[src/rtl/jtag_dma_engine_pkg.sv]
// Shared state encoding, buffer depth and bus field widths for the JTAG chain-1 DMA engine.
package jtag_dma_engine_pkg;

    localparam int BUF_WORDS   = 256;
    localparam int BUS_DATA_W  = 32;
    localparam int BUS_BE_W    = 4;
    localparam int BUS_BURST_W = 8;

    typedef enum logic [2:0] {
        ST_IDLE    = 3'd0,
        ST_REQUEST = 3'd1,
        ST_INIT    = 3'd2,
        ST_WRITE   = 3'd3,
        ST_READ    = 3'd4,
        ST_END     = 3'd5
    } dma_state_e;

    // Received word count clipped to the 8-bit block-size register.
    function automatic logic [7:0] sat_count(input logic [8:0] count);
        if (count[8]) begin
            return 8'hFF;
        end else begin
            return count[7:0];
        end
    endfunction

endpackage

[src/rtl/jtag_dma_engine_bus_master_if.sv]
// Bus request/grant handshake and INIT-cycle field drive, shareable by any bus master FSM.
module dma_bus_master_if
    import jtag_dma_engine_pkg::*;
(
    input  dma_state_e             state_i,
    input  logic                   bus_grant_i,
    input  logic                   bus_error_i,
    input  logic [BUS_DATA_W-1:0]  addr_i,
    input  logic                   read_i,
    input  logic [BUS_BE_W-1:0]    be_i,
    input  logic [BUS_BURST_W-1:0] burst_i,
    output logic                   bus_request_o,
    output logic                   granted_o,
    output logic                   begin_transaction_o,
    output logic [BUS_DATA_W-1:0]  init_addr_o,
    output logic                   read_n_write_o,
    output logic [BUS_BE_W-1:0]    byte_enables_o,
    output logic [BUS_BURST_W-1:0] burst_size_o
);

    // Request until granted, then present the transaction header for one cycle.
    always_comb begin
        bus_request_o       = 1'b0;
        granted_o           = 1'b0;
        begin_transaction_o = 1'b0;
        init_addr_o         = '0;
        read_n_write_o      = 1'b0;
        byte_enables_o      = '0;
        burst_size_o        = '0;
        if (state_i == ST_REQUEST) begin
            bus_request_o = 1'b1;
            granted_o     = bus_grant_i & ~bus_error_i;
        end else if (state_i == ST_INIT) begin
            begin_transaction_o = 1'b1;
            init_addr_o         = addr_i;
            read_n_write_o      = read_i;
            byte_enables_o      = be_i;
            burst_size_o        = burst_i;
        end else begin
            bus_request_o = 1'b0;
        end
    end

endmodule

[src/rtl/jtag_dma_engine.sv]
// Single-burst bus-master DMA between the DMA bank of the JTAG ping-pong buffer and the system bus.
module jtag_dma_engine #(
    parameter int ADDR_W    = 9,
    parameter int BUF_WORDS = jtag_dma_engine_pkg::BUF_WORDS
) (
    input  logic              system_clk,
    input  logic              n_reset,
    input  logic              launch_write,
    input  logic              launch_read,
    input  logic [31:0]       dma_address,
    input  logic [3:0]        dma_byte_enable,
    input  logic [7:0]        dma_burst_size,
    output logic              dma_busy,
    output logic [7:0]        dma_block_size,
    output logic              dma_error,
    output logic [ADDR_W-1:0] pp_address,
    output logic              pp_write_enable,
    output logic [31:0]       pp_data_in,
    input  logic [31:0]       pp_data_out,
    output logic              bus_request,
    input  logic              bus_grant,
    output logic              begin_transaction,
    output logic [31:0]       address_data_out,
    output logic              read_n_write,
    output logic [3:0]        byte_enables,
    output logic [7:0]        burst_size,
    output logic              data_valid_out,
    output logic              end_transaction_out,
    input  logic [31:0]       address_data_in,
    input  logic              data_valid_in,
    input  logic              end_transaction_in,
    input  logic              busy_in,
    input  logic              bus_error_in
);
    import jtag_dma_engine_pkg::*;

    dma_state_e             state_q, state_d;
    logic [BUS_DATA_W-1:0]  addr_q, addr_d;
    logic [BUS_BE_W-1:0]    be_q, be_d;
    logic [BUS_BURST_W-1:0] burst_q, burst_d;
    logic                   read_q, read_d;
    logic [8:0]             beat_q, beat_d;
    logic [7:0]             block_q, block_d;
    logic                   error_q, error_d;

    logic                   granted_s;
    logic [7:0]             buf_index_s;
    logic [BUS_DATA_W-1:0]  init_addr_s;
    logic [BUS_DATA_W-1:0]  wr_data_s;

    dma_bus_master_if u_bus_if (
        .state_i             (state_q),
        .bus_grant_i         (bus_grant),
        .bus_error_i         (bus_error_in),
        .addr_i              (addr_q),
        .read_i              (read_q),
        .be_i                (be_q),
        .burst_i             (burst_q),
        .bus_request_o       (bus_request),
        .granted_o           (granted_s),
        .begin_transaction_o (begin_transaction),
        .init_addr_o         (init_addr_s),
        .read_n_write_o      (read_n_write),
        .byte_enables_o      (byte_enables),
        .burst_size_o        (burst_size)
    );

    // Next-state, beat counting and buffer/bus datapath steering.
    always_comb begin
        state_d             = state_q;
        addr_d              = addr_q;
        be_d                = be_q;
        burst_d             = burst_q;
        read_d              = read_q;
        beat_d              = beat_q;
        block_d             = block_q;
        error_d             = error_q;
        buf_index_s         = beat_q[7:0];
        wr_data_s           = '0;
        pp_write_enable     = 1'b0;
        pp_data_in          = '0;
        data_valid_out      = 1'b0;
        end_transaction_out = 1'b0;
        case (state_q)
            ST_IDLE: begin
                if (launch_read || launch_write) begin
                    read_d  = launch_read;
                    addr_d  = dma_address;
                    be_d    = dma_byte_enable;
                    burst_d = dma_burst_size;
                    beat_d  = 9'd0;
                    error_d = 1'b0;
                    state_d = ST_REQUEST;
                end else begin
                    state_d = ST_IDLE;
                end
            end
            ST_REQUEST: begin
                if (bus_error_in) begin
                    error_d = 1'b1;
                    state_d = ST_IDLE;
                end else if (granted_s) begin
                    state_d = ST_INIT;
                end else begin
                    state_d = ST_REQUEST;
                end
            end
            ST_INIT: begin
                if (bus_error_in) begin
                    error_d = 1'b1;
                    state_d = ST_END;
                end else begin
                    state_d = read_q ? ST_READ : ST_WRITE;
                end
            end
            ST_WRITE: begin
                // Look one word ahead on acceptance so the RAM output tracks the current beat.
                data_valid_out = 1'b1;
                wr_data_s      = pp_data_out;
                if (bus_error_in) begin
                    error_d = 1'b1;
                    state_d = ST_END;
                end else if (!busy_in) begin
                    buf_index_s = beat_q[7:0] + 8'd1;
                    if (beat_q == {1'b0, burst_q}) begin
                        state_d = ST_END;
                    end else begin
                        beat_d = beat_q + 9'd1;
                    end
                end else begin
                    state_d = ST_WRITE;
                end
            end
            ST_READ: begin
                if (bus_error_in) begin
                    error_d = 1'b1;
                    state_d = ST_END;
                end else begin
                    if (data_valid_in && (beat_q < 9'(BUF_WORDS))) begin
                        pp_write_enable = 1'b1;
                        pp_data_in      = address_data_in;
                        beat_d          = beat_q + 9'd1;
                    end else begin
                        beat_d = beat_q;
                    end
                    if (end_transaction_in) begin
                        block_d = sat_count(beat_d);
                        state_d = ST_IDLE;
                    end else begin
                        state_d = ST_READ;
                    end
                end
            end
            ST_END: begin
                end_transaction_out = 1'b1;
                if (bus_error_in) begin
                    error_d = 1'b1;
                end else begin
                    error_d = error_q;
                end
                state_d = ST_IDLE;
            end
            default: begin
                state_d = ST_IDLE;
            end
        endcase
    end

    // Engine registers; reset overrides any burst in flight.
    always_ff @(posedge system_clk) begin
        if (!n_reset) begin
            state_q <= ST_IDLE;
            addr_q  <= '0;
            be_q    <= '0;
            burst_q <= '0;
            read_q  <= 1'b0;
            beat_q  <= 9'd0;
            block_q <= 8'd0;
            error_q <= 1'b0;
        end else begin
            state_q <= state_d;
            addr_q  <= addr_d;
            be_q    <= be_d;
            burst_q <= burst_d;
            read_q  <= read_d;
            beat_q  <= beat_d;
            block_q <= block_d;
            error_q <= error_d;
        end
    end

    assign pp_address       = {{(ADDR_W-8){1'b0}}, buf_index_s};
    assign address_data_out = init_addr_s | wr_data_s;
    assign dma_busy         = (state_q != ST_IDLE);
    assign dma_block_size   = block_q;
    assign dma_error        = error_q;

endmodule

[config.mk]
export PLATFORM = asap7
export DESIGN_NAME = jtag_dma_engine
export DESIGN_NICKNAME = d
export VERILOG_FILES = /design/src/rtl/jtag_dma_engine_pkg.sv /design/src/rtl/jtag_dma_engine_bus_master_if.sv /design/src/rtl/jtag_dma_engine.sv
export SDC_FILE = /design/constraint.sdc
export NUM_CORES = 1
export LEC_CHECK = 0
export ABC_AREA = 1
export BUFFER_PORTS_ARGS = -buffer_cell BUFx2_ASAP7_75t_R
export CORE_MARGIN = 3
export CORE_UTILIZATION = 41
export CORNER = BC
export DETAILED_ROUTE_END_ITERATION = 10
export GPL_ROUTABILITY_DRIVEN = 0
export GPL_TIMING_DRIVEN = 0
export PLACE_DENSITY_LB_ADDON = 0.12
export SYNTH_ARGS = -nofsm -noshare
export SYNTH_HDL_FRONTEND = slang
export SYNTH_SLANG_ARGS = --single-unit
export TNS_END_PERCENT = 100
[constraint.sdc]
# times in ps, capacitances in fF
create_clock -name system_clk -period 280 [get_ports system_clk]
set_input_delay 70 -clock system_clk [delete_from_list [all_inputs] [get_ports system_clk]]
set_output_delay 70 -clock system_clk [all_outputs]
set_load 5 [all_outputs]
==> metrics.csv, run 1 <==
stage;metric;value;unit
outcome;status;finished with violations;
outcome;violations;negative setup slack;
grt;grt_pass1_vias;5266;
synthesis;synthCells;514;
setup_path;crit_type;register to output port;
clocking;cts_tree;done;
clocking;cts_buffer_depth;2;
pwr;fin_total_pwr;0.968;mW
setup_path;reg2reg_slack;36;ps
sta;slew_violations;0;
grt;track_usage;7.50;%
finish;antenna_cells;0;
die;core;144;µm²
pwr;p_sw_share;29.4;%
grt;grt_pass1_wl;3050;µm
job;maxCapViolCount;0;
place;dpl_cell_area;79.4;µm²
clocking;cts_root_buffer;BUFx4;
routing;antenna_left;0;
clocking;insertion_delay;47;ps
synthesis;syn-num-nets;631;
sta;hold_ws;36.3;ps
clocking;cts_made_buffers;9;
setup_path;worstRegToRegCells;10;
finish;multi_input_area;35.9;µm²
synthesis;yosysSeqAreaShare;31.5;%
finish;stdcell_count;859;
sta;clock.fmax;3400;MHz
finish;fin_util;62.3;%
finish;regArea;19.3;µm²
place;dp_slack;-19.5;ps
sta;final-setup-viol-count;41;
die;start_util;42.4;%
sta;fin_skew;3.06;ps
setup_path;r2r_end;beat_q[5];
synthesis;yosysWarnings;1;
sta;tns;-158;ps
clocking;cts.sinks;66;
place;placedCellCount;817;
routing;drt-initial-drc-count;72;
setup_path;crit_required;210;ps
synthesis;synthDistinctLibCells;29;
setup_path;end_kind;output port;
sta;fin_ws;-14.5;ps
routing;wl;2130;µm
synthesis;synth_ff_type;DFFHQNx1;
pwr;p_leak;67.1;nW
sta;slew-limit-headroom;73.2;%
routing;wl_per_cell;2.47;µm
pwr;sequentialPowerShare;43.0;%
pwr;p_clk_share;26.8;%
sta;fin_crit_sh;105;%
routing;num_vias;5505;
finish;fin_nets;884;
setup_path;cp_data_arrival_time;224;ps
grt;grt_start_max_net_pins;11;
finish;fill_cells;828;
setup_path;crit_end;pp_address[6];
routing;drc_errors;0;
clocking;cts_hold_buffers;0;
finish;stdcell_area;90.0;µm²
setup_path;critPathMaxFanout;6;
routing;dr.pass1.iters;4;
pwr;peakVddDrop;3860;µV
synthesis;synth.avg_cell_area;0.119;µm²
finish;area_growth;47.2;%
clocking;path_clk_slew;17;ps
die;io_pins;218;
pwr;p_per_area;10800;nW/µm²
synthesis;synth_top_cell_area_share;31.5;%
sta;period_needed;294;ps
place;hpwlAfterDp;1730;µm
setup_path;crit_start;state_q[2];
pwr;comb_power_share;30.2;%
place;port_buffers;215;
finish;drive_gt1_share;63.0;%
synthesis;synthTopCellsByArea;DFFHQNx1, OA21x2, AO22x1;
synthesis;async_flop_share;0;%
die;num_rows;44;
pwr;p_switching;0.284;mW
synthesis;ys_ff_latch;66;
grt;gr-total-overflow;0;
setup_path;start_kind;register;
sta;rsz0062_at_grt;true;
routing;viasPerCell;6.41;
die;dieArea;332;µm²
sta;worst_pin_slew;85.8;ps
synthesis;yosysTopAreaCell;DFFHQNx1;
synthesis;synth_area;61.1;µm²
setup_path;r2r-start;state_q[2];
clocking;h-tree-depth;3;
die;die_h;18.2;µm
min_path;min-delay-path-class;input pin to register;
min_path;min_path_cells;2;
pwr;internal-power;0.684;mW
die;die_x;18.2;µm
sta;hold_viol;0;
final cells by class:
| cell class | instances | share of cell area, % |
|---|---|---|
| multi-input cells | 324 | 39.9 |
| repair buffers | 243 | 25.3 |
| flip-flops and latches | 66 | 21.5 |
| plain buffers | 38 | 4.42 |
| inverters | 84 | 4.25 |
| well taps | 88 | 2.85 |
| clock buffers | 14 | 1.75 |
| clock inverters | 1 | 0.0810 |
| tie cells | 1 | 0.0486 |
power by group through the flow:
stage               logic, mW  clock network (mW)  registers, mW
finish                  0.292               0.260          0.416
global route            0.305               0.273          0.418
CTS                     0.285               0.263          0.417
detailed placement      0.275                   0          0.429
global placement        0.272                   0          0.428
floorplan               0.208                   0          0.427
cells in the mapped netlist (2+ instances only):
library cell,count
AOI21x1,17
AO32x1,2
AO21x1,15
NAND2x1,20
AND3x1,26
INVx3,3
BUFx6f,3
NOR2x2,2
OAI21x1,17
AOI221x1,5
INVx2,2
INVx1,79
DFFHQNx1,66
NOR2x1,22
AND2x2,38
BUFx2,35
NOR3x1,4
NAND3x1,3
AO22x1,34
OA21x2,97
XOR2x2,16
state kept, by name, indices dropped and copies added, names as in the netlist:
name            count
addr_q             32
beat_q              9
burst_q             8
dma_block_size      8
be_q                4
state_q             3
dma_error           1
read_q              1
worst max-delay path: stages (launching register included):
cell	delay [ps]
DFFHQNx2	49
BUFx6f	16
AND3x4	20
AND3x1	20
BUFx6f	16
BUFx12f	14
NOR2x1	7
AO21x1	17
BUFx3	16
routing by layer:
metal | global-route usage (%) | vias up | wire [µm]
M5 | 4.67 | 0 | 215
M1 | - | 2203 | -
M2 | 13.5 | 2800 | 689
M4 | 6.41 | 139 | 362
M3 | 12.8 | 363 | 857
M6 | 0 | 0 | 0
M7 | 0 | - | 0
layout by cell type, fill, tap and decap left out, types with 17 or more instances in the layout:
master and instances:
AND3x1 23, OAI21x1 17, BUFx2 167, BUFx6f 74, BUFx3 37, NAND2x1 19
OA21x2 97, NOR2x1 18, AO22x1 17, AND2x2 38, DFFHQNx1 62, INVx1 79
AOI21x1 17, AO22x2 17
what timing repair did:
item,CTS,global route
gates cloned,1,6
pin swaps,3,13
setup endpoints to repair,73,83
resized for setup,174,89
setup buffers,14,7
endpoints found under the hold margin,0,0
cell families (layout without fill, tap and decap cells):
family | count (synthesis) | after routing | share of synthesized area [%]
simple gates | 119 | 119 | 18.4
compound gates | 189 | 189 | 34.6
other cells | 1 | 1 | 0.0715
xor+xnor | 16 | 16 | 4.20
buf+inv | 123 | 380 | 11.2
flops | 66 | 66 | 31.5
worst min-delay path by stage:
stage | endpoint | from | slack, ps
after global placement | dma_block_size[3] | dma_block_size[3] | 42
final | addr_q[8] | dma_address[8] | 36
after floorplan | dma_block_size[3] | dma_block_size[3] | 41
after detailed placement | dma_block_size[5] | dma_block_size[5] | 42
after global routing | addr_q[4] | dma_address[4] | 34
after CTS | burst_q[5] | dma_burst_size[5] | 35
Note: power is estimated with default switching activity, not from simulation.
==> inputs of run 2 (changes only) <==
--- a/config.mk
+++ b/config.mk
@@ -5,7 +5,6 @@
 export SDC_FILE = /design/constraint.sdc
 export NUM_CORES = 1
 export LEC_CHECK = 0
-export ABC_AREA = 1
 export BUFFER_PORTS_ARGS = -buffer_cell BUFx2_ASAP7_75t_R
 export CORE_MARGIN = 3
 export CORE_UTILIZATION = 41
==> metrics.csv, run 2 <==
stage;metric;value;unit
outcome;status;finished with violations;
outcome;violations;negative setup slack;
synthesis;synth.avg_cell_area;0.122;µm²
sta;final-setup-viol-count;78;
sta;tns;-624;ps
routing;antenna_left;0;
finish;top_register;addr_q;
place;port_buffers;213;
synthesis;yosysWarnings;1;
synthesis;synth_area;58.7;µm²
grt;track_usage;8.35;%
sta;period_needed;292;ps
sta;fin_skew;3.09;ps
finish;largest_reg_flops;32;
sta;hold_viol;0;
sta;fin_crit_sh;104;%
setup_path;crit_chain;BUFx3 -> INVx2 -> OR3x2 -> INVx4 -> BUFx3 -> AO22x2 -> BUFx6f;
setup_path;critPathMaxFanout;6;
clocking;path_clk_slew;18;ps
finish;drive_gt1_share;66.7;%
synthesis;yosysMostFrequentCell;DFFHQNx1;
routing;drt-initial-drc-count;133;
routing;wl;2300;µm
grt;gr-total-overflow;0;
routing;wl_per_cell;2.74;µm
finish;antenna_cells;0;
job;maxCapViolCount;0;
finish;stdcell_area;92.0;µm²
clocking;cts_tree;done;
routing;drc_errors;0;
setup_path;crit_required;210;ps
pwr;comb_power_share;31.5;%
setup_path;crit_start;state_q[0];
routing;wl_m3;979;µm
synthesis;ys_ff_latch;66;
grt;grt_pass1_wl;3290;µm
place;placedCellCount;779;
setup_path;slowest_delay;51;ps
die;die_h;18.0;µm
pwr;p_clk_share;26.9;%
setup_path;start_kind;register;
setup_path;end_kind;output port;
finish;area_growth;56.9;%
synthesis;synthCells;480;
clocking;cts_root_buffer;BUFx4;
pwr;p_sw_share;31.8;%
routing;num_vias;5632;
clocking;cts_hold_buffers;0;
sta;slew_violations;0;
sta;slew-limit-headroom;85.5;%
sta;rsz0062_at_grt;true;
pwr;p_per_area;11400;nW/µm²
setup_path;cp.buffers_inverters;5;
pwr;internal-power;0.716;mW
finish;final_cell_mix;BUFx2, BUFx6f, DFFHQNx1, OA211x2, NAND2x1;
die;start_util;42.3;%
clocking;cts.sinks;66;
finish;fin_nets;865;
clocking;cts_buffer_depth;2;
die;dieArea;323;µm²
clocking;insertion_delay;48;ps
synthesis;async_flop_share;0;%
sta;clock.fmax;3430;MHz
grt;grt_start_max_net_pins;13;
synthesis;yosysTopAreaCell;DFFHQNx1;
synthesis;synthTopCellsByArea;DFFHQNx1, OA211x2, NAND2x1;
min_path;hp-start;dma_address[19];
die;core;139;µm²
routing;m2Wirelength;653;µm
setup_path;cp_top_family;buffers and inverters;
setup_path;crit_slowest_cell;DFFHQNx2;
die;num_rows;43;
routing;wl_m4;381;µm
sta;worst_pin_slew;46.3;ps
routing;dr.pass1.iters;4;
pwr;peakVddDrop;4240;µV
synthesis;synth_ff_type;DFFHQNx1;
place;dpl_cell_area;76.7;µm²
synthesis;yosysSeqAreaShare;32.8;%
finish;fin_util;66.4;%
finish;largest_registers;addr_q: 32 flops, beat_q: 9 flops;
pwr;p_leak;75.1;nW
sta;fin_ws;-11.8;ps
synthesis;synthDistinctLibCells;32;
setup_path;crit_top_cell;BUFx3;
setup_path;crit_type;register to output port;
grt;grt_pass1_vias;5479;
pwr;p_switching;0.333;mW
setup_path;r2r-start;state_q[2];
min_path;min-delay-path-class;input pin to register;
finish;final_common_cell;BUFx2;
routing;viasPerCell;6.71;
setup_path;cp_data_arrival_time;222;ps
sta;hold_ws;39.9;ps
pwr;sequentialPowerShare;41.6;%
clocking;h-tree-depth;3;
die;die_x;18.0;µm
clocking;cts_made_buffers;9;
die;io_pins;218;
synthesis;syn-num-nets;597;
finish;stdcell_count;839;
synthesis;synth_top_cell_area_share;32.8;%
place;hpwlAfterDp;1720;µm
synthesis;synth_commonest_cells;DFFHQNx1, OA211x2, NAND2x1, INVx1, AND2x2;
-- run 2: changes by cell type after synthesis, sizes merged, moves of 12 or more --
cell / before / now
AND3: 27 / 10
INV: 84 / 55
NAND2: 21 / 58
OA21: 97 / 9
OA211: 1 / 61
XNOR2: 0 / 12
-- run 2: power groups by stage --
stage	clock network (mW)	registers, mW	logic, mW
after floorplan	0	0.445	0.221
after global placement	0	0.448	0.288
after detailed placement	0	0.448	0.291
after CTS	0.284	0.436	0.330
after global routing	0.296	0.439	0.345
final	0.282	0.437	0.331
-- run 2: worst paths after layout --
kind                                            end  slack, ps  depth (start not counted)
worst max-delay path            address_data_out[8]        -12                          7
worst min-delay path                     addr_q[19]         40                          2
worst max register to register            beat_q[7]         42                          8
worst min register to register            dma_error         56                          3
-- run 2: repair_timing --
item	CTS	global route
setup buffers	32	15
hold endpoints to repair	0	0
setup endpoints to repair	85	88
gates resized for setup	365	13
pin swaps	23	13
cloned	7	1
-- run 2: metal layers --
layer | up-vias | share of wire, % | global-route usage, %
M7 | - | 0 | 0
M6 | 4 | 0.13 | 0
M5 | 6 | 12 | 5.99
M4 | 162 | 17 | 7.05
M3 | 418 | 43 | 15.2
M2 | 2880 | 28 | 13.4
M1 | 2162 | - | -
-- run 2: stage by stage --
stage	power [mW]	worst slack, ps
floorplan	0.666	6.13
global placement	0.736	-15.9
detailed placement	0.739	-17.7
CTS	1.05	-26.4
global route	1.08	-19.3
finish	1.05	-11.8
-- run 2: area by class of cell --
class                   count  area (µm²)
plain buffers              38        3.91
clock buffers              11        1.39
clock inverters             5       0.423
fillers                   721        46.5
inverters                  55        2.51
multi-input cells         312        35.9
flip-flops and latches     66        19.3
well taps                  86        2.51
tie cells                   1      0.0437
repair buffers            265        26.1
-- run 2: kinds of logic after synthesis --
kind of cell    after synthesis  synth area share [%]
other cells                   1                0.0746
simple gates                152                  23.2
xor+xnor                     17                  4.67
flops                        66                  32.8
buf+inv                     101                  10.9
compound gates              143                  28.4
